==> src/rtl/led_arb_pkg.sv <==
// Shared types and helpers for the LED bank arbiter.
package led_arb_pkg;

  localparam int unsigned LED_W   = 3;
  localparam int unsigned MAX_REQ = 8;
  localparam int unsigned IDX_W   = 3;

  typedef enum logic [1:0] {
    ST_IDLE = 2'd0,
    ST_SHOW = 2'd1,
    ST_GAP  = 2'd2
  } state_e;

  typedef struct packed {
    logic             valid;
    logic [IDX_W-1:0] idx;
  } pick_t;

  // Round-robin search starting just after `last`, wrapping at n.
  function automatic pick_t rr_pick(input logic [MAX_REQ-1:0] req,
                                    input logic [IDX_W-1:0]   last,
                                    input int unsigned        n);
    pick_t       p;
    int unsigned cand;
    p = '0;
    for (int unsigned k = 1; k <= MAX_REQ; k++) begin
      cand = (32'(last) + k) % n;
      if (k <= n && !p.valid && req[cand[IDX_W-1:0]]) begin
        p.valid = 1'b1;
        p.idx   = cand[IDX_W-1:0];
      end
    end
    return p;
  endfunction

endpackage

==> src/rtl/tick_div.sv <==
// Prescaler: one-cycle tick every CDIV clocks; clr restarts the phase.
module tick_div #(
  parameter int unsigned CDIV = 1
) (
  input  logic clk,
  input  logic rst,
  input  logic clr,
  output logic tick
);

  localparam int unsigned CW = (CDIV > 1) ? $clog2(CDIV) : 1;

  logic [CW-1:0] cnt_q, cnt_d;

  assign tick = (cnt_q == CW'(CDIV - 1));

  always_comb begin
    cnt_d = cnt_q + CW'(1);
    if (clr || tick) cnt_d = '0;
  end

  always_ff @(posedge clk) begin
    if (rst) cnt_q <= '0;
    else     cnt_q <= cnt_d;
  end

endmodule

==> src/rtl/led_arb.sv <==
// Round-robin time-sharing of the 3-bit LED bank between N_REQ requesters.
module led_arb
  import led_arb_pkg::*;
#(
  parameter int unsigned       N_REQ    = 4,
  parameter int unsigned       CDIV     = 1,
  parameter int unsigned       HOLD     = 3,
  parameter int unsigned       GAP      = 1,
  parameter logic [LED_W-1:0]  IDLE_PAT = 3'b000
) (
  input  logic                     clk,
  input  logic                     rst,
  input  logic [N_REQ-1:0]         req,
  input  logic [LED_W*N_REQ-1:0]   pat,
  output logic [N_REQ-1:0]         gnt,
  output logic [LED_W-1:0]         led,
  output logic                     busy
);

  localparam int unsigned CNT_MAX = (HOLD > GAP) ? HOLD : GAP;
  localparam int unsigned CNT_W   = $clog2(CNT_MAX + 1);

  state_e             state_q, state_d;
  logic [LED_W-1:0]   led_q, led_d;
  logic [N_REQ-1:0]   gnt_q, gnt_d;
  logic               busy_q, busy_d;
  logic [IDX_W-1:0]   last_q, last_d;
  logic [CNT_W-1:0]   cnt_q, cnt_d;

  logic [MAX_REQ-1:0] req_ext;
  pick_t              pick;
  logic [LED_W-1:0]   pat_sel;
  logic [N_REQ-1:0]   gnt_sel;
  logic               tick;
  logic               clr;

  // Prescaler phase is realigned on every state entry.
  assign clr = (state_d != state_q);

  tick_div #(.CDIV(CDIV)) u_tick_div (
    .clk  (clk),
    .rst  (rst),
    .clr  (clr),
    .tick (tick)
  );

  always_comb begin
    req_ext = '0;
    req_ext[N_REQ-1:0] = req;
    pick    = rr_pick(req_ext, last_q, N_REQ);
    pat_sel = '0;
    gnt_sel = '0;
    for (int unsigned i = 0; i < N_REQ; i++) begin
      if (pick.idx == IDX_W'(i)) begin
        pat_sel    = pat[LED_W*i +: LED_W];
        gnt_sel[i] = 1'b1;
      end
    end
  end

  always_comb begin
    state_d = state_q;
    led_d   = led_q;
    gnt_d   = '0;
    busy_d  = busy_q;
    last_d  = last_q;
    cnt_d   = cnt_q;
    case (state_q)
      ST_IDLE: begin
        led_d  = IDLE_PAT;
        busy_d = 1'b0;
        if (pick.valid) begin
          state_d = ST_SHOW;
          led_d   = pat_sel;
          gnt_d   = gnt_sel;
          busy_d  = 1'b1;
          last_d  = pick.idx;
          cnt_d   = CNT_W'(HOLD);
        end
      end
      ST_SHOW: begin
        if (tick) begin
          if (cnt_q == CNT_W'(1)) begin
            if (GAP == 0) begin
              state_d = ST_IDLE;
              led_d   = IDLE_PAT;
              busy_d  = 1'b0;
              cnt_d   = '0;
            end else begin
              state_d = ST_GAP;
              led_d   = '0;
              cnt_d   = CNT_W'(GAP);
            end
          end else begin
            cnt_d = cnt_q - CNT_W'(1);
          end
        end
      end
      ST_GAP: begin
        if (tick) begin
          if (cnt_q == CNT_W'(1)) begin
            state_d = ST_IDLE;
            led_d   = IDLE_PAT;
            busy_d  = 1'b0;
            cnt_d   = '0;
          end else begin
            cnt_d = cnt_q - CNT_W'(1);
          end
        end
      end
      default: begin
        state_d = ST_IDLE;
        led_d   = IDLE_PAT;
        busy_d  = 1'b0;
        cnt_d   = '0;
      end
    endcase
  end

  always_ff @(posedge clk) begin
    if (rst) begin
      state_q <= ST_IDLE;
      led_q   <= IDLE_PAT;
      gnt_q   <= '0;
      busy_q  <= 1'b0;
      last_q  <= IDX_W'(N_REQ - 1);
      cnt_q   <= '0;
    end else begin
      state_q <= state_d;
      led_q   <= led_d;
      gnt_q   <= gnt_d;
      busy_q  <= busy_d;
      last_q  <= last_d;
      cnt_q   <= cnt_d;
    end
  end

  assign gnt  = gnt_q;
  assign led  = led_q;
  assign busy = busy_q;

endmodule

==> config.mk <==
export PLATFORM = ihp-sg13g2
export DESIGN_NAME = led_arb
export DESIGN_NICKNAME = d
export VERILOG_FILES = /design/src/rtl/led_arb_pkg.sv /design/src/rtl/tick_div.sv /design/src/rtl/led_arb.sv
export SDC_FILE = /design/constraint.sdc
export NUM_CORES = 1
export LEC_CHECK = 0
export ABC_CLOCK_PERIOD_IN_PS = 1400
export BUFFER_PORTS_ARGS = -buffer_cell sg13g2_buf_4
export CAP_MARGIN = 20
export CORE_AREA = 18 18 81 84
export DETAILED_ROUTE_END_ITERATION = 8
export DIE_AREA = 0 0 99 102
export GPL_ROUTABILITY_DRIVEN = 0
export HOLD_SLACK_MARGIN = 0.06
export SLEW_MARGIN = 20
export SYNTH_ARGS = -nofsm -noshare
export SYNTH_HDL_FRONTEND = slang
export SYNTH_HIERARCHICAL = 1
export SYNTH_SLANG_ARGS = --single-unit
==> constraint.sdc <==
create_clock -name clk -period 1.4 [get_ports clk]
set_input_delay 0.21 -clock clk [delete_from_list [all_inputs] [get_ports clk]]
set_output_delay 0.21 -clock clk [all_outputs]
set_load 0.01 [all_outputs]
-- After elaboration in Yosys (flattened, before gate mapping)
Cells that the tools add are included.
- flip-flop bits (word level): 15
- word-level logic and storage cells: 90
- bits of input ports: 18
- output and inout port bits: 8
- reductions and logical operators: 16
- equality and inequality tests: 13
- mux-type cells: 40
- order comparisons: 4
- bitwise gates (word level): 4
- $add $sub $neg: 6
- operators with widths (cell ; count):
    3-bit 2-to-1 mux ; 7
    2-bit 2-to-1 mux ; 10
    2-bit by 4-bit less-than comparator with 1-bit output (second input constant) ; 4
    4-bit 2-to-1 mux ; 4
    2-bit case mux with 3 select lines ; 2
    1-bit 2-to-1 mux ; 11
    2-bit != test (second input constant) ; 5
    1-bit binary-select mux with 2-bit select ; 4
    3-bit by 2-bit equality test with 1-bit output (second input constant) ; 2
    3-bit case mux with 2 select lines ; 1
    3-bit AND reduction ; 2
    2-bit by 1-bit adder with 2-bit output (second input constant) ; 2
    2-bit adder (second input constant) ; 2
    2-bit by 1-bit equality test with 1-bit output (second input constant) ; 2
    1-bit NOT ; 4
    2-bit AND reduction ; 2
    2-bit OR reduction ; 2
    3-bit by 1-bit equality test with 1-bit output (second input constant) ; 1
    1-bit logical AND ; 3
    1-bit zero test ; 3
    3-bit zero test ; 1
    1-bit case mux with 3 select lines ; 1
    3-bit OR reduction ; 1
    2-bit equality test (second input constant) ; 1
    6 further kinds ; 6

-- Longest topological paths before layout
- word-level depth: 20
- gate-level depth with buffers: 7
- mapped depth without buffers: 6

-- Modules after synthesis
Netlist, hierarchy kept.
- by module, submodules not included (module ; cells each ; sequential area each (µm²) ; times used ; area an instance (µm²)):
    led_arb ; 98 ; 685.8 ; 1 ; 1498.6
    tick_div ; 4 ; 49.0 ; 1 ; 70.8

-- Worst setup path before layout
No wires, ideal clock.
- path type: flip-flop to flip-flop
- start point: register last_q[1]
- end point: register led_q[1] (netlist: led[1])
- required time: 1.279 ns
- stages on the path, launching flop included: 8
- slack: 0.360 ns
- period minus slack after synthesis: 1.040 ns
- arrival: 0.919 ns
- path buffers: 1
- library setup time: 0.121 ns
- cell sequence: dfrbpq_1 -> mux2_1 -> a22oi_1 -> o21ai_1 -> buf_4 -> mux2_1 -> nand3_1 -> nand3_1
- word-level cells in the longest chain between the ends: 20
- elaborated cells between the ends (all ways): 32
- classes of those cells: 4 x add/sub; 3 x eq/ne; 18 x mux; 7 x reduce/logical
- RTL lines (item ; line ; RTL):
    start, declared ; led_arb.sv:27 ; logic [IDX_W-1:0] last_q, last_d;
    start signal, assigned ; led_arb.sv:126 ; last_q <= IDX_W'(N_REQ - 1);
    start signal, assigned ; led_arb.sv:133 ; last_q <= last_d;
    2-bit by 1-bit adder with 2-bit output ; led_arb_pkg.sv:27 ; cand = (32'(last) + k) % n;
    1-bit binary-select mux with 2-bit select ; led_arb_pkg.sv:28 ; if (k <= n && !p.valid && req[cand[IDX_W-1:0]]) begin
    1-bit 2-to-1 mux (not written as such) ; led_arb_pkg.sv:28 ;
    4-bit 2-to-1 mux ; led_arb_pkg.sv:28 ;
    1-bit zero test ; led_arb_pkg.sv:28 ;
    1-bit logical AND ; led_arb_pkg.sv:28 ;
    4-bit 2-to-1 mux ; led_arb_pkg.sv:28 ;
    1-bit zero test ; led_arb_pkg.sv:28 ;
    1-bit logical AND ; led_arb_pkg.sv:28 ;
    4-bit 2-to-1 mux ; led_arb_pkg.sv:28 ;
    1-bit zero test ; led_arb_pkg.sv:28 ;
    1-bit logical AND ; led_arb_pkg.sv:28 ;
    4-bit 2-to-1 mux * ; led_arb_pkg.sv:28 ;
    3-bit zero test ; led_arb.sv:54 ; if (pick.idx == IDX_W'(i)) begin
    3-bit 2-to-1 mux (4 in a row) ; led_arb.sv:54 ;
    3-bit 2-to-1 mux * ; led_arb.sv:72 ; if (pick.valid) begin
    3-bit case mux with 2 select lines * ; led_arb.sv:68 ; case (state_q)
    end signal, assigned ; led_arb.sv:130 ; led_q <= led_d;
    end, declared ; led_arb.sv:24 ; logic [LED_W-1:0] led_q, led_d;
Every way passes the cells marked *; elsewhere a longest branch is shown, timed or not. The select of a mux whose other input is x is not followed.
A chain may end at the register's enable or synchronous reset.

-- Worst setup path after layout
Ends and elaborated chain as after synthesis.

==> metrics <==
antenna violations before repair=0; cts bufs inserted=5; beginning of the critical path=last_q[1]$_SDFFE_PP1P_; number of endpoints failing setup at the final stage=0; vias post-DR=731; reported leakage power=133 nW; Die X-Extent=99 um; global-route wire length before repair=4.51 mm; reg-to-reg endpoint=led[1]$_SDFFE_PP0P_; Skew-Pair Late Insertion Delay=0.18 ns; area delta synth->final=32.1%; logic depth of the worst setup path including buffers=7; family of cells with the greatest summed delay on the critical path=multiplexers; worst slew pin tran=0.197 ns; startpoint-to-endpoint class of the critical path=flop to flop; CP max FO=8; maximum number of pins on one net before global-route repair=9; worst relative slew slack=0.922; Gate Count Post-Synth=99; Slew Limit Fails=0; Die Outline Area=10100 um2; buffers added on ports=25; total wire length after detailed routing=2.84 mm; pins over their fanout limit=0; Starting Density=0.385; number of rows created at floorplan=17; post-CTS resize count=0; Data arrival, critical path=1.28 ns; Max Buffers Root-to-Sink=2; cts hold-fix bufs=0; final std cell area, no fill=2040 um2; I/O pin count=26; area inside the core boundary=4010 um2; number of setup buffers added after CTS=0; number of instances in the placed design=138; Clock H-tree levels=2; Crit path buffers/inverters=1; tap cells=0; layout filler cell count=247; TritonCTS clock tree=built; CP max stage delay=0.26 ns; Antenna diodes=0; proportion of layout cells with a drive suffix above 1=0.243; worst hold-check slack=0.183 ns; worst setup path endpoint=led[1]$_SDFFE_PP0P_; total design power=1.00 mW; sequential group share of total power=0.644; Placement Cell Area=1990 um2; switching portion of total power=0.199; number of cells on the worst reg-to-reg path=7; Post-Layout Cell Count=144; pwr dens=491 nW/um2; # Max-Cap Violations=0; category of the worst setup path capture point=flop; Psw=200 uW; final setup TNS=0 ns; Total Routing Usage GR=0.0431; startpoint of the most critical register-to-register path=last_q[1]$_SDFFE_PP1P_; clock slew at the register clock pins of the worst setup and hold paths=0.05 ns; cell with the largest stage delay on the worst path=sg13g2_dfrbpq_1; Clock Skews=0.00721 ns; via count of the first global-routing pass=753; DR iter-0 viols=39; Final Cycle Share=0.873; Avg Synthesized Cell Area=15.6 um2; Post-DRT Antenna Nets=0; required arrival time at the worst endpoint=1.46 ns; Final Hold Fails=0; Yosys warning count=4; Final min period=1.22 ns; internal power=802 uW; clock share of power=0.167; flop2flop setup slack=0.18 ns; number of clock sinks=15; routed vias/inst=5.08; status=completed; CTS root buf=sg13g2_buf_2; part of the total power dissipated in combinational logic=0.189; DRC=0; highest ir drop seen on vdd=4.35 mV; GRT overflow=0; achievable clock frequency=818 MHz; unrepaired setup endpoints after global routing=false; Final HPWL DP=2.34 mm; startpoint kind of the worst setup timing path=flop; path type of the worst min-delay path=primary input to flop; Cell Area, Synth=1540 um2; router iterations before antenna repair=4; Die Span Y=102 um; fin nets=163; critical-path cell list=mux2_1, a22oi_1, o21ai_1, buf_2, mux2_1, nand3_1, nand3_1; routed wirelength normalized by instance count=19.7 um
==> worst min path at each step <==
stage,from,to,slack (ns),cells past startpoint
4_1_cts,rst,cnt_q[0]$_SDFFE_PP0P_,0.18,2
3_5_place_dp,led[1]$_SDFFE_PP0P_,led[1]$_SDFFE_PP0P_,0.30,2
2_1_floorplan,led[0]$_SDFFE_PP0P_,led[0]$_SDFFE_PP0P_,0.31,2
5_1_grt,rst,cnt_q[0]$_SDFFE_PP0P_,0.17,2
3_3_place_gp,led[0]$_SDFFE_PP0P_,led[0]$_SDFFE_PP0P_,0.30,2
6_report,rst,cnt_q[0]$_SDFFE_PP0P_,0.18,2
==> cell usage in the layout (no fill, tap or decap) <==
| master | n |
|---|---|
| sg13g2_nor2_1 | 14 |
| sg13g2_nand2b_1 | 1 |
| sg13g2_nor2b_2 | 1 |
| sg13g2_nand3_1 | 9 |
| sg13g2_and2_1 | 1 |
| sg13g2_or4_1 | 1 |
| sg13g2_a22oi_1 | 2 |
| sg13g2_buf_4 | 25 |
| sg13g2_buf_2 | 6 |
| sg13g2_inv_2 | 1 |
| sg13g2_xnor2_1 | 1 |
| sg13g2_mux2_2 | 1 |
| sg13g2_buf_1 | 3 |
| sg13g2_nand2_1 | 7 |
| sg13g2_inv_1 | 5 |
| sg13g2_nor2b_1 | 5 |
| sg13g2_or2_1 | 2 |
| sg13g2_nor2_2 | 1 |
| sg13g2_o21ai_1 | 6 |
| sg13g2_tiehi | 15 |
| sg13g2_nor3_1 | 5 |
| sg13g2_mux2_1 | 6 |
| sg13g2_tielo | 1 |
| sg13g2_dfrbpq_1 | 15 |
| sg13g2_a21oi_1 | 9 |
| sg13g2_a221oi_1 | 1 |
==> flip-flops by register name (all words and copies together) (netlist names) <==
signal            flops
busy                  1
cnt_q                 2
gnt                   4
last_q                2
led                   3
state_q               2
u_tick_div/cnt_q      1
==> stage by stage <==
stage | worst slack (ns) | util
2_1_floorplan | 0.360 | -
3_3_place_gp | 0.233 | 0.496
3_5_place_dp | 0.211 | 0.496
4_1_cts | 0.183 | 0.509
5_1_grt | 0.0792 | 0.509
6_report | 0.178 | 0.509
==> area by class of cell <==
cell class	instances	area, um2	area share
sequential	15	735	0.360
multi-input combinational	73	715	0.351
timing repair buffer	29	394	0.193
tie	16	116	0.0569
clock buffer	5	45.4	0.0222
inverter	5	29.0	0.0142
clock inverter	1	5.44	0.00267
==> power by group through the flow <==
stage | clock network, mW | registers [mW] | logic (mW)
2_1_floorplan | 0 | 0.653 | 0.112
3_3_place_gp | 0 | 0.653 | 0.188
3_5_place_dp | 0 | 0.654 | 0.190
4_1_cts | 0.179 | 0.646 | 0.191
5_1_grt | 0.197 | 0.648 | 0.211
6_report | 0.167 | 0.646 | 0.189
==> per-layer routing <==
layer   vias to the layer above  wire length, um  track usage
Metal5                        -                0            0
Metal1                      422                -            -
Metal4                        0               35            0
Metal2                      306             1680        0.118
Metal3                        3             1120       0.0606
Power figures use the tool's default switching activity.
